==> src/rtl/shift_sequencer_pkg.sv <==
// Shared definitions for the multi-cycle shift sequencer: FSM states and
// shift direction encodings.
package shift_sequencer_pkg;

    typedef enum logic [1:0] {
        ST_IDLE  = 2'd0,
        ST_SHIFT = 2'd1,
        ST_DONE  = 2'd2
    } state_t;

    localparam logic DIR_LEFT  = 1'b0;
    localparam logic DIR_RIGHT = 1'b1;

endpackage : shift_sequencer_pkg

==> src/rtl/shift_sequencer_shift_step.sv <==
// One combinational iteration of the shifter: shift by 1 or 2, left with
// zero fill, or right with zero or sign fill.
module shift_step
    import shift_sequencer_pkg::*;
#(
    parameter int WIDTH = 32
) (
    input  logic [WIDTH-1:0] acc,
    input  logic             dir,
    input  logic             arith,
    input  logic             by2,
    output logic [WIDTH-1:0] next_acc
);

    logic w_fill;

    // Sign is taken from the current acc each step; sign fill never changes the MSB.
    assign w_fill = (dir == DIR_RIGHT) && arith && acc[WIDTH-1];

    always_comb begin
        next_acc = acc;
        if (dir == DIR_LEFT) begin
            if (by2) next_acc = {acc[WIDTH-3:0], 2'b00};
            else     next_acc = {acc[WIDTH-2:0], 1'b0};
        end else begin
            if (by2) next_acc = {{2{w_fill}}, acc[WIDTH-1:2]};
            else     next_acc = {w_fill, acc[WIDTH-1:1]};
        end
    end

endmodule : shift_step

==> src/rtl/shift_sequencer.sv <==
// Multi-cycle variable shifter: consumes the shift amount two bits per clock
// through shift_step, with a start/busy/done handshake to the control unit.
module shift_sequencer
    import shift_sequencer_pkg::*;
#(
    parameter int WIDTH = 32,
    parameter int SHW   = $clog2(WIDTH)
) (
    input  logic             clk,
    input  logic             rst,
    input  logic             start,
    input  logic [WIDTH-1:0] a,
    input  logic [SHW-1:0]   shamt,
    input  logic             dir,
    input  logic             arith,
    output logic             busy,
    output logic             done,
    output logic [WIDTH-1:0] result
);

    state_t           r_state;
    logic [WIDTH-1:0] r_acc;
    logic [SHW-1:0]   r_rem;
    logic             r_dir;
    logic             r_arith;
    logic             r_busy;
    logic             r_done;

    logic             w_by2;
    logic [WIDTH-1:0] w_next;

    assign w_by2 = (r_rem >= SHW'(2));

    shift_step #(
        .WIDTH (WIDTH)
    ) u_step (
        .acc      (r_acc),
        .dir      (r_dir),
        .arith    (r_arith),
        .by2      (w_by2),
        .next_acc (w_next)
    );

    // busy/done are registered alongside the state so they decode the state it is entering.
    always_ff @(posedge clk) begin
        if (rst) begin
            r_state <= ST_IDLE;
            r_acc   <= '0;
            r_rem   <= '0;
            r_dir   <= 1'b0;
            r_arith <= 1'b0;
            r_busy  <= 1'b0;
            r_done  <= 1'b0;
        end else begin
            case (r_state)
                ST_IDLE: begin
                    if (start) begin
                        r_acc   <= a;
                        r_rem   <= shamt;
                        r_dir   <= dir;
                        r_arith <= arith;
                        r_state <= ST_SHIFT;
                        r_busy  <= 1'b1;
                    end
                end
                ST_SHIFT: begin
                    if (r_rem != '0) begin
                        r_acc <= w_next;
                        r_rem <= w_by2 ? (r_rem - SHW'(2)) : '0;
                    end else begin
                        r_state <= ST_DONE;
                        r_done  <= 1'b1;
                    end
                end
                ST_DONE: begin
                    r_state <= ST_IDLE;
                    r_busy  <= 1'b0;
                    r_done  <= 1'b0;
                end
                default: begin
                    r_state <= ST_IDLE;
                    r_busy  <= 1'b0;
                    r_done  <= 1'b0;
                end
            endcase
        end
    end

    assign busy   = r_busy;
    assign done   = r_done;
    assign result = r_acc;

endmodule : shift_sequencer

==> config.mk <==
export PLATFORM = asap7
export DESIGN_NAME = shift_sequencer
export DESIGN_NICKNAME = d
export VERILOG_FILES = /design/src/rtl/shift_sequencer_pkg.sv /design/src/rtl/shift_sequencer_shift_step.sv /design/src/rtl/shift_sequencer.sv
export SDC_FILE = /design/constraint.sdc
export NUM_CORES = 1
export LEC_CHECK = 0
export BUFFER_PORTS_ARGS = -buffer_cell BUFx2_ASAP7_75t_R
export CAP_MARGIN = 20
export CORE_MARGIN = 1
export CORE_UTILIZATION = 55
export CORNER = TC
export DETAILED_ROUTE_END_ITERATION = 6
export GPL_TIMING_DRIVEN = 0
export PLACE_DENSITY = 0.82
export SLEW_MARGIN = 0
export SYNTH_ARGS = -nofsm -noshare
export SYNTH_HDL_FRONTEND = slang
export SYNTH_SLANG_ARGS = --single-unit
==> constraint.sdc <==
# times in ps, capacitances in fF
create_clock -name clk -period 810 [get_ports clk]
set_input_delay 121.5 -clock clk [delete_from_list [all_inputs] [get_ports clk]]
set_output_delay 121.5 -clock clk [all_outputs]
set_load 1 [all_outputs]
After elaboration in Yosys (flattened, before gate mapping):

Index checks and enable logic that the tools add are counted.

* $add $sub $neg: 1
* order comparisons: 1
* equal/unequal tests: 4
* mux-type cells: 17
* bitwise operators: 2
* reduce and logical (&&, ||, !) cells: 10

Operators with widths (number)
* 32-bit two-way mux: 4
* 32-bit one-hot mux with 2 select lines: 1
* 31-bit two-way mux: 1
* 5-bit two-way mux: 3
* 5-bit one-hot mux with 2 select lines: 1
* 2-bit AND reduction: 4
* 2-bit inequality test, second input constant: 3
* 5-bit by 2-bit >= comparator with 1-bit output, second input constant: 1
* 5-bit nonzero test: 1
* 5-bit by 2-bit subtractor with 5-bit output, second input constant: 1
* 2-bit two-way mux: 2
* 1-bit one-hot mux with 2 select lines: 2
* 2-bit one-hot mux with 2 select lines: 1
* 3-bit AND reduction: 1
* 2-bit by 1-bit == test with 1-bit output, second input constant: 1
* 1-bit logical AND: 2
* 2-bit logical NOT: 1
* 1-bit two-way mux: 2
* 1-bit NOT: 2
* 2-bit nonzero test: 1

* register bits after elaboration: 43
* input port bits: 42
* output and inout port bits: 34
* word-level logic and storage cells: 42

Depth between registers and ports, before layout:

Gate-level depths: netlist of run 1.

* word-level depth: 6
* mapped depth: 8
* mapped depth without buffers: 5

Hierarchy:

A second synthesis of run 1 with hierarchy kept.

* cell total of the unflattened synthesis: 425
* area, all modules: 50.578 µm²

By module, submodules not included
* shift_sequencer: instances 1, cells an instance 279, area each 36.231 µm², seq. area each 12.539 µm²
* shift_step: instances 1, cells an instance 146, area each 14.347 µm², seq. area each 0.000 µm²

Worst setup path after synthesis of run 1:

Ideal clock, no wire load.

* path type: input-to-reg
* start point: input port start
* end point: register r_acc[3], in the netlist result[3]
* setup time: 18.0 ps
* data arrival time: 291.6 ps
* required time: 792.0 ps
* slack: 500.4 ps
* stages: 7
* path buffers: 2
* path through: AND3x4 -> AO21x1 -> OA21x2 -> BUFx6f -> BUFx3 -> OA21x2 -> OA21x2

* cells in the longest elaborated chain, start to end: 2

RTL lines
* from (decl): line shift_sequencer.sv:11 `input logic start,`
* 2-bit inequality test (no line)
* 3-bit AND reduction (no line)
* to (signal assigned): line shift_sequencer.sv:68 `r_acc <= w_next;`
* to (decl): line shift_sequencer.sv:22 `logic [WIDTH-1:0] r_acc;`

No other way between the ends.
A chain may end at the register's enable or synchronous reset.

Worst setup path after layout of run 1:

* start point: register r_state[0]
* end point: register r_acc[30], in the netlist result[30]

* cells in the longest elaborated chain, start to end: 3
* elaborated cells between the ends (all ways): 7
* classes of those cells: eq/ne (3); mux (1); reduce/logical (3)

RTL lines
* from (decl): line shift_sequencer.sv:21 `state_t r_state;`
* from (signal assigned): line shift_sequencer.sv:47 `r_state <= ST_IDLE;`
* from (signal assigned): line shift_sequencer.sv:62 `r_state <= ST_SHIFT;`
* from (signal assigned): line shift_sequencer.sv:71 `r_state <= ST_DONE;`
* 2-bit by 1-bit == test with 1-bit output / 2-bit logical NOT (equally long branches): line shift_sequencer.sv:55 `case (r_state)`
* 2-bit inequality test (no line) / 2-bit nonzero test (equally long branches)
* 3-bit AND reduction (no line)

Several ways; a longest one is shown, not always the timed one.

==> summary.md, run 1 <==
| Metric | Value |
|---|---|
| Remaining Overflow, GRT | 0 |
| Critical Path RT | around 870 ps |
| Slew headroom | 0.7648 |
| I/O pin count | between 70 and 80 |
| Final Util | 0.6638 |
| Final HPWL DP | about 840 microns |
| Pwr Density | between 6000 and 7000 nW/um^2 |
| Max_cap viols | 0 |
| Most frequent cells in the layout | 94 x BUFx2, 45 x OA211x2, 43 x DFFHQNx1, 42 x INVx1, 31 x NAND2x1 |
| Syn Inst Count | 354 |
| Initial DRC Count | between 100 and 150 |
| Fin Setup TNS | 0 ps |
| CTS max path bufs | 2 |
| Clock Pin Slew Worst Setup and Hold Paths | between 30 and 40 ps |
| Number of global-route vias before repair | roughly 3600 |
| Final Max Slew Viols | 0 |
| Maximum VDD drop | ~1.4 mV |
| Final hold violation count | 0 |
| Syn nets | roughly 400 |
| CP max stage cell | DFFHQNx1 |
| Final setup margin | approximately 500 ps |
| Syn Area/Cell | between 0.1 and 0.15 sq um |
| Pre-CTS setup slack | between 400 and 500 ps |
| RSZ-0062 raised after global routing | false |
| Crit-path max FO | 10 |
| CP Cell Sequence | INVx1 -> NAND2x1 -> BUFx2 -> AO32x1 -> OR3x1 -> OA211x2 |
| Hold Slack | about 65 ps |
| Synthesis-stage register bit count | 43 |
| TritonCTS clock tree | built |
| Final Routed Wirelength | 1.130 mm |
| Wire length on M3 | between 500 and 600 microns |
| Commonest non-fill, non-tap cell in the layout | BUFx2 |
| Vias | between 3000 and 4000 |
| Min Clock Period, post-route | 309.7 ps |
| M2 WL | 406 microns |
| CP max stage delay | between 80 and 90 ps |
| DRC | 0 |
| DRT antenna net count | 0 |
| Ys Warns | 1 |
| Vias/cell | just under 8 |
| DIE HEIGHT | approximately 11 microns |
| PortBufs | between 70 and 80 |
| Area grow syn2layout | 18.92% |
| Total GRT Usage | 0.1200 |
| Seq/Total Area, Yosys | 0.2990 |
| Core ar. | between 70 and 80 sq um |
| Root Buffer | BUFx2 |
| Cell area after placement | between 40 and 50 sq um |
| Die width | roughly 11 microns |
| Clock Skew | ~5.7 ps |
| Fin area | 49.86 sq um |
| H-tree depth | 2 |
| Period utilization | 0.3824 |
| # diodes | 0 |
| Yosys cell types | 27 |
| Setup CP Type | register to register |
| Avg WL per Cell | roughly 2.3 microns |
| CP Capture Type | register |
| Routability cong. | between 0.5 and 0.6 |
| Largest net degree at the start of global routing | 13 |
| Num CTS Buffers | 5 |
| Final setup violation count | 0 |
| First-pass GRT wire length | roughly 1.7 mm |
| Fmax | around 3200 MHz |
| Postcts setup bufs | 0 |
| Initial Utilization | 0.5582 |
| Leakage power | between 0.04 and 0.05 uW |
| Share of cells above drive strength 1 | 0.4885 |
| Final #Nets | 477 |
| Post-CTS Resized | 0 |
| Worst slew pin tran | 75.28 ps |
| CTS Sinks | 43 |
| Data arrival, critical path | 369 ps |
| Mapped Area | roughly 42 sq um |
| Hold crit path type | register to register |
| Die area | ~120 sq um |
| Top Family by Delay on Critical Path | buffers and inverters |
| Drt first pass iters | 4 |
| Worst path bufs/invs | 2 |
| M4 WL post-DR | around 150 microns |
| Num rows | 32 |
| Worst-skew pair later-pin latency | around 56 ps |
| Critical Path Start Type | register |
| Hold Buf Count CTS | 0 |
| Status | complete, no violations |
==> registers in the layout, summed over array words and instances, names as in the netlist <==
register  count
result       32
r_rem         5
r_state       2
busy          1
done          1
r_arith       1
r_dir         1
==> cells by family after synthesis <==
logic type	share of synthesized area
buffers and inverters	0.1168
AO/OA/AOI/OAI	0.3369
AND/OR/NAND/NOR	0.2472
flip-flops	0.2990
==> metal layers <==
layer  share of wire  track usage  up-vias
M5             0.033      0.02907        0
M2              0.36       0.2749     2035
M6                 0            0        0
M7                 0            0        -
M3              0.47       0.2424      375
M4              0.13      0.03766       46
M1                 -            -     1430
==> per-stage QoR <==
step / total power (uW) / std cells
after floorplan: 246.5 / 354
after global routing: 324.0 / 500
after detailed placement: 282.7 / 492
after CTS: 312.8 / 500
after global placement: 280.9 / 492
final: 315.3 / 500
==> report_power, final <==
group	total [uW]	switching (uW)	leakage, uW	internal [uW]
clock	33.0	21.0	0.000682	12.0
sequential	96.4	10.9	0.00973	85.5
combinational	186	94.4	0.0311	91.5
total	315	126	0.0415	189
==> synth_stat cells, drive strengths merged <==
| master | count | share of area |
|---|---|---|
| OA211 | 45 | 0.13 |
| DFFHQN | 43 | 0.30 |
| INV | 43 | 0.045 |
| NAND2 | 31 | 0.065 |
| BUF | 28 | 0.072 |
| OR3 | 28 | 0.058 |
| AO32 | 24 | 0.067 |
| OR2 | 23 | 0.048 |
| OA21 | 22 | 0.054 |
| AO21 | 15 | 0.031 |
| AND2 | 11 | 0.023 |
| AND3 | 10 | 0.024 |
| AOI21 | 8 | 0.022 |
| NOR2 | 7 | 0.015 |
| AO221 | 5 | 0.017 |
| AND4 | 3 | 0.0073 |
| OAI21 | 3 | 0.0083 |
| NOR3 | 2 | 0.0076 |
| AO22 | 1 | 0.0031 |
| AOI211 | 1 | 0.0042 |
| AOI221 | 1 | 0.0049 |
==> worst paths after layout <==
path	startpoint	to	slack, ps	cells past startpoint
worst max-delay path	r_state[0]	result[30]	500	6
worst min-delay path	r_rem[0]	r_state[1]	65	1
worst max register to register	r_state[0]	result[30]	500	6
worst min register to register	r_rem[0]	r_state[1]	65	1
==> cell type report <==
type	count	area, sq um
Fill cell	457	25.25
Multi-Input combinational cell	240	24.49
Sequential cell	43	12.54
Timing Repair Buffer	74	5.395
Buffer	28	3.003
Inverter	43	1.895
Tap cell	64	1.866
Clock buffer	8	0.6707
Note: power is estimated with default switching activity, not from simulation.
==> run 2: changes to the inputs <==
CORE_UTILIZATION = 50   (was 55)
PLACE_DENSITY = 0.79   (was 0.82)
clock period = 270 ps   (was 810 ps; I/O delays follow)
==> run 2 against run 1 <==
Total power rose to 3.1 times the previous value. Sequential share of layout area is 0.56 points lower. Clock power grew to 2.6 times the previous value. Largest cell class unchanged.
==> summary.md, run 2 (synthesized netlist as in run 1, its figures left out) <==
| Metric | Value |
|---|---|
| Worst slew pin tran | 70.90 ps (was 75.28 ps) |
| Max reg flops | 32 (unchanged) |
| Initial Utilization | 0.5157 (was 0.5582) |
| Worst hold start | shamt[4] (was r_rem[0]) |
| Die width | 11.16 microns (was 10.73 microns) |
| Hold Slack | 2.779 ps (was 65.26 ps) |
| DRC | 0 (unchanged) |
| Commonest non-fill, non-tap cell in the layout | BUFx2 (unchanged) |
| Crit-path max FO | 10 (unchanged) |
| Clock Skew | 5.688 ps (was 5.667 ps) |
| Final #Nets | 485 (was 477) |
| CTS max path bufs | 2 (unchanged) |
| Slew headroom | 0.7784 (was 0.7648) |
| Hold depth | 2 (was 1) |
| Worst reg2reg path depth | 7 (was 6) |
| Share of cells above drive strength 1 | 0.5124 (was 0.4885) |
| Remaining Overflow, GRT | 0 (unchanged) |
| First-pass GRT wire length | 1.795 mm (was 1.739 mm) |
| Vias | 3893 (was 3886) |
| PortBufs | 74 (unchanged) |
| CP max stage delay | 68 ps (was 83 ps) |
| Final HPWL DP | 858.8 microns (was 843.2 microns) |
| Vias/cell | 7.648 (was 7.772) |
| Cell area after placement | 49.32 sq um (was 49.19 sq um) |
| Final setup violation count | 0 (unchanged) |
| Setup CP Type | register to register (unchanged) |
| Largest net degree at the start of global routing | 13 (unchanged) |
| Leakage power | 0.04377 uW (was 0.04150 uW) |
| Final Util | 0.6287 (was 0.6638) |
| Clock Pin Slew Worst Setup and Hold Paths | 38 ps (was 39 ps) |
| Num rows | 33 (was 32) |
| # diodes | 0 (unchanged) |
| Core ar. | 81.31 sq um (was 75.12 sq um) |
| Reg2reg setup slack | 4 ps (was 500 ps) |
| Number of global-route vias before repair | 3653 (was 3565) |
| Area grow syn2layout | 21.91% (was 18.92%) |
| Hold Buf Count CTS | 0 (unchanged) |
| Worst r2r dst | result[30] (unchanged) |
| Worst Hold End | r_rem[4] (was r_state[1]) |
| Data arrival, critical path | 321 ps (was 369 ps) |
| Final setup margin | 3.830 ps (was 500.3 ps) |
| Final hold violation count | 0 (unchanged) |
| Status | complete, no violations (unchanged) |
| Worst path bufs/invs | 2 (unchanged) |
| Total GRT Usage | 0.1127 (was 0.1200) |
| Pre-CTS setup slack | -20.95 ps (was 465.5 ps) |
| TritonCTS clock tree | built (unchanged) |
| DIE HEIGHT | 11.16 microns (was 10.73 microns) |
| Hold crit path type | input pin to register (was register to register) |
| Routability cong. | 0.5751 (was 0.5781) |
| CP max stage cell | DFFHQNx2 (was DFFHQNx1) |
| RSZ-0062 raised after global routing | true (was false) |
| Critical Path Start Type | register (unchanged) |
| Root Buffer | BUFx2 (unchanged) |
| Max_cap viols | 0 (unchanged) |
| Top Family by Delay on Critical Path | simple AND/OR/NAND/NOR gates (was buffers and inverters) |
| CTS Sinks | 43 (unchanged) |
| H-tree depth | 2 (unchanged) |
| Period utilization | 0.9858 (was 0.3824) |
| DRT antenna net count | 0 (unchanged) |
| Num CTS Buffers | 5 (unchanged) |
| Launch point of the worst reg-to-reg path | r_rem[1] (was r_state[0]) |
| Critical Path RT | 325 ps (was 870 ps) |
| Pwr Density | 18830 nW/um^2 (was 6324 nW/um^2) |
| Most frequent cells in the layout | 86 x BUFx2, 45 x OA211x2, 41 x INVx1, 41 x DFFHQNx1, 30 x NAND2x1 (was 94 x BUFx2, 45 x OA211x2, 43 x DFFHQNx1, 42 x INVx1, 31 x NAND2x1) |
| Worst-skew pair later-pin latency | 56 ps (about the same) |
| Final Routed Wirelength | 1.146 mm (was 1.130 mm) |
| Final Max Slew Viols | 0 (unchanged) |
| Maximum VDD drop | 5.000 mV (was 1.373 mV) |
| CP Cell Sequence | AND4x1 -> BUFx6f -> BUFx3 -> OR2x2 -> AO32x1 -> OR3x1 -> OA211x2 (was INVx1 -> NAND2x1 -> BUFx2 -> AO32x1 -> OR3x1 -> OA211x2) |
| Fin area | 51.12 sq um (was 49.86 sq um) |
| Drt first pass iters | 4 (unchanged) |
| Fmax | 3757 MHz (was 3229 MHz) |
| I/O pin count | 76 (unchanged) |
| Initial DRC Count | 123 (was 115) |
| Die area | 124.5 sq um (was 115.2 sq um) |
| CP Capture Type | register (unchanged) |
| Min Clock Period, post-route | 266.2 ps (was 309.7 ps) |
| Avg WL per Cell | 2.251 microns (was 2.260 microns) |
run 2: changes by cell type in the layout (fill, tap and decap cells not counted), sizes merged:
cell / previous run / this run
BUF: 110 / 116
INV: 43 / 44
run 2: routing by layer:
layer  wire length, microns  global-route usage  share of wire
M4                      147             0.02874           0.13
M2                      410              0.2600           0.36
M6                        0                   0              0
M7                        0                   0              0
M5                       42             0.02917          0.037
M3                      546              0.2270           0.48
run 2: worst max path at each step:
stage,start,endpoint,slack (ps),cells after the start
6_report,r_rem[1],result[30],4,7
5_1_grt,r_rem[1],result[6],-2,7
4_1_cts,r_state[0],result[9],0.8,6
3_5_place_dp,r_state[0],result[30],-21,6
3_3_place_gp,r_state[0],result[30],-18,6
2_1_floorplan,r_rem[1],result[10],-0.02,7
run 2: metrics by stage:
step                power [uW]  std cells   TNS, ps
floorplan                741.7        354  -0.02340
global placement         845.0        494    -461.0
detailed placement       851.2        494    -531.7
CTS                      942.1        508         0
global route             991.0        509    -5.079
finish                   962.4        509         0
run 2: where the power goes:
part / leakage, uW / switching, uW / internal [uW] / total [uW]
clock: 0.000486 / 62.2 / 24.2 / 86.4
combinational: 0.0334 / 293 / 297 / 590
sequential: 0.00984 / 28.7 / 257 / 286
total: 0.0438 / 384 / 578 / 962
run 2: what timing repair did:
item | 4_1_cts | 5_1_grt
setup buffers | 7 | 1
resized for setup | 9 | 11
pin swaps | 1 | 1
endpoints found under the setup margin | 35 | 29
run 2: layout make-up:
| class | instances | area (sq um) |
|---|---|---|
| plain buffers | 28 | 3.499 |
| clock buffers | 6 | 0.4374 |
| clock inverters | 1 | 0.07290 |
| fillers | 470 | 30.20 |
| inverters | 43 | 1.925 |
| multi-input cells | 240 | 24.60 |
| flip-flops and latches | 43 | 12.57 |
| well taps | 66 | 1.925 |
| repair buffers | 82 | 6.094 |
==> run 3: changes to the inputs <==
PLACE_DENSITY = 0.78   (was 0.79)
==> run 3 against run 2 <==
Die area unchanged. Critical path depth stayed put. Clock power grew 25%. Highest routed layer unchanged. Cell count increased by 1.2%. Clock-buffer cell count increased by 1. Utilization up 1.0 points. Total power increased by 3.1%. Via count grew 1.1%. Design area rose by 1.6%. Global-route usage decreased by 0.17 points. Clock skew grew 0.66 ps. Combinational power grew 2%.
==> summary.md, run 3 (synthesized netlist as in run 1, its figures left out) <==
| Metric | Value |
|---|---|
| Vias | 3934 (was 3893) |
| Final Max Slew Viols | 0 (unchanged) |
| Die width | 11.16 microns (unchanged) |
| Multi-input logic area | 24.60 sq um (unchanged) |
| Pre-CTS setup slack | -19.76 ps (was -20.95 ps) |
| Global routing usage on M2 | 0.2527 (was 0.2600) |
| Critical Path Start Type | register (unchanged) |
| Final hold violation count | 0 (unchanged) |
| Status | complete, no violations (unchanged) |
| Max_cap viols | 0 (unchanged) |
| CP max stage delay | 65 ps (was 68 ps) |
| Final #Nets | 490 (was 485) |
| RSZ-0062 raised after global routing | true (unchanged) |
| Min Clock Period, post-route | 266.8 ps (was 266.2 ps) |
| Final Routed Wirelength | 1.149 mm (was 1.146 mm) |
| Total GRT Usage | 0.1110 (was 0.1127) |
| Switch share | 0.3907 (was 0.3991) |
| Most frequent cells in the layout | 86 x BUFx2, 45 x OA211x2, 41 x INVx1, 41 x DFFHQNx1, 30 x NAND2x1 (unchanged) |
| I/O pin count | 76 (unchanged) |
| Leakage power | 0.04508 uW (was 0.04377 uW) |
| CTS Sinks | 43 (unchanged) |
| Fill count | 476 (was 470) |
| PnR Total Power | 992.7 uW (was 962.4 uW) |
| Fmax | 3748 MHz (was 3757 MHz) |
| Cell internal pwr | 604.8 uW (was 578.3 uW) |
| M3 Resource Use GR | 0.2277 (was 0.2270) |
| GR peak layer | M2 (unchanged) |
| Die area | 124.5 sq um (unchanged) |
| CP Cell Sequence | AND4x1 -> BUFx6f -> BUFx12f -> NAND2x1 -> OA211x2 -> OR3x1 -> OA211x2 (was AND4x1 -> BUFx6f -> BUFx3 -> OR2x2 -> AO32x1 -> OR3x1 -> OA211x2) |
| DRC | 0 (unchanged) |
| PortBufs | 74 (unchanged) |
| Pwr Density | 19110 nW/um^2 (was 18830 nW/um^2) |
| First-pass GRT wire length | 1.773 mm (was 1.795 mm) |
| Clock Pin Slew Worst Setup and Hold Paths | 40 ps (was 38 ps) |
| Max reg flops | 32 (unchanged) |
| Hold crit path type | input pin to register (unchanged) |
| Initial Utilization | 0.5157 (unchanged) |
| Reg power frac | 0.287 (was 0.297) |
| Combinational power share | 0.604 (was 0.613) |
| CTS max path bufs | 2 (unchanged) |
| Cell repeated most along the worst path | OA211x2 |
| Num CTS Buffers | 5 (unchanged) |
| Crit-path max FO | 10 (unchanged) |
| DRT antenna net count | 0 (unchanged) |
| # diodes | 0 (unchanged) |
| Avg WL per Cell | 2.231 microns (was 2.251 microns) |
| Worst reg2reg path depth | 7 (unchanged) |
| Worst path bufs/invs | 2 (unchanged) |
| DIE HEIGHT | 11.16 microns (unchanged) |
| Commonest non-fill, non-tap cell in the layout | BUFx2 (unchanged) |
| Maximum VDD drop | 4.649 mV (was 5.000 mV) |
| Share of cells above drive strength 1 | 0.5189 (was 0.5124) |
| Final HPWL DP | 850.1 microns (was 858.8 microns) |
| Routability cong. | 0.5748 (was 0.5751) |
| Worst slew pin tran | 69.62 ps (was 70.90 ps) |
| Period utilization | 0.9883 (was 0.9858) |
| NetSw | 387.9 uW (was 384.1 uW) |
| Number of global-route vias before repair | 3625 (was 3653) |
| M4 Use GR | 0.02809 (was 0.02874) |
| Drt first pass iters | 6 (was 4) |
| Area grow syn2layout | 23.89% (was 21.91%) |
| TritonCTS clock tree | built (unchanged) |
| Core ar. | 81.31 sq um (unchanged) |
| CP max stage cell | DFFHQNx2 (unchanged) |
| Worst-skew pair later-pin latency | 57 ps (was 56 ps) |
| CP Capture Type | register (unchanged) |
| Data arrival, critical path | 324 ps (was 321 ps) |
| Final setup margin | 3.155 ps (was 3.830 ps) |
| Initial DRC Count | 100 (was 123) |
| Largest net degree at the start of global routing | 14 (was 13) |
| H-tree depth | 2 (unchanged) |
| Hold depth | 3 (was 2) |
| Num rows | 33 (unchanged) |
| Root Buffer | BUFx2 (unchanged) |
| Clock group share of total power | 0.108 (was 0.090) |
| Vias/cell | 7.639 (was 7.648) |
| Seq. cell area | 12.57 sq um (unchanged) |
| Slew headroom | 0.7824 (was 0.7784) |
| Top Family by Delay on Critical Path | simple AND/OR/NAND/NOR gates (unchanged) |
| Setup CP Type | register to register (unchanged) |
| Final setup violation count | 0 (unchanged) |
| Crit path depth | 7 (unchanged) |
| Clock Skew | 6.348 ps (was 5.688 ps) |
| Critical Path RT | 327 ps (was 325 ps) |
| Remaining Overflow, GRT | 0 (unchanged) |
[run 3: cell types whose count changed in the layout (fill, tap and decap cells not counted)]
| cell | previous run | this run |
|---|---|---|
| BUFx10 | 0 | 1 |
| BUFx4 | 0 | 1 |
| BUFx4f | 1 | 3 |
| BUFx6f | 7 | 9 |
[run 3: per-stage QoR]
step / hold WS [ps] / cell area (sq um) / cells / util / setup TNS, ps
6_report: 1.245 / 51.95 / 515 / 0.6389 / 0
5_1_grt: 1.100 / 51.95 / 515 / 0.6389 / -2.013
4_1_cts: 0.7033 / 50.74 / 508 / 0.6240 / -0.4031
3_5_place_dp: 65.94 / 49.32 / 494 / 0.6066 / -483.7
3_3_place_gp: 65.32 / 49.32 / 494 / 0.6066 / -464.1
2_1_floorplan: 49.54 / 42.01 / 354 / - / -0.02340
[run 3: path summary, 6_finish.rpt]
check | from | end | slack (ps)
worst min-delay path | shamt[2] | r_rem[2] | 1
worst max register to register | r_rem[1] | result[26] | 3
worst max-delay path | r_rem[1] | result[26] | 3
worst min register to register | r_rem[0] | r_state[1] | 60
[run 3: power by group through the flow]
stage	clock, uW	combinational, uW	sequential [uW]
6_report	108	600	285
5_1_grt	114	622	288
4_1_cts	108	570	285
3_5_place_dp	0	553	298
3_3_place_gp	0	549	297
2_1_floorplan	0	448	294
[run 3: per-layer routing]
metal | vias to the layer above | routed length [microns]
M7 | - | 0
M6 | 0 | 0
M5 | 0 | 42
M4 | 52 | 144
M3 | 353 | 540
M2 | 2073 | 422
M1 | 1456 | -
[run 3: timing repair]
item / 4_1_cts / 5_1_grt
endpoints found under the setup margin: 35 / 29
pin swaps: 0 / 1
endpoints found under the hold margin: 0 / 1
setup buffers: 6 / 5
gates cloned: 0 / 1
resized for setup: 8 / 17
hold buffers: 0 / 1
[run 3: area by class of cell]
type,instances,area share
buffer,28,0.07017
sequential,43,0.2419
timing repair buffer,87,0.1257
inverter,43,0.03705
multi-input combinational,240,0.4735
clock inverter,1,0.001403
clock buffer,7,0.01319
tap,66,0.03705
[run 3: worst reg2reg max path: cells and delay by family, from the launching register on]
family | cells | stage delay [ps]
simple gates | 3 | 78
buf+inv | 2 | 53
flops | 1 | 65
compound gates | 2 | 74
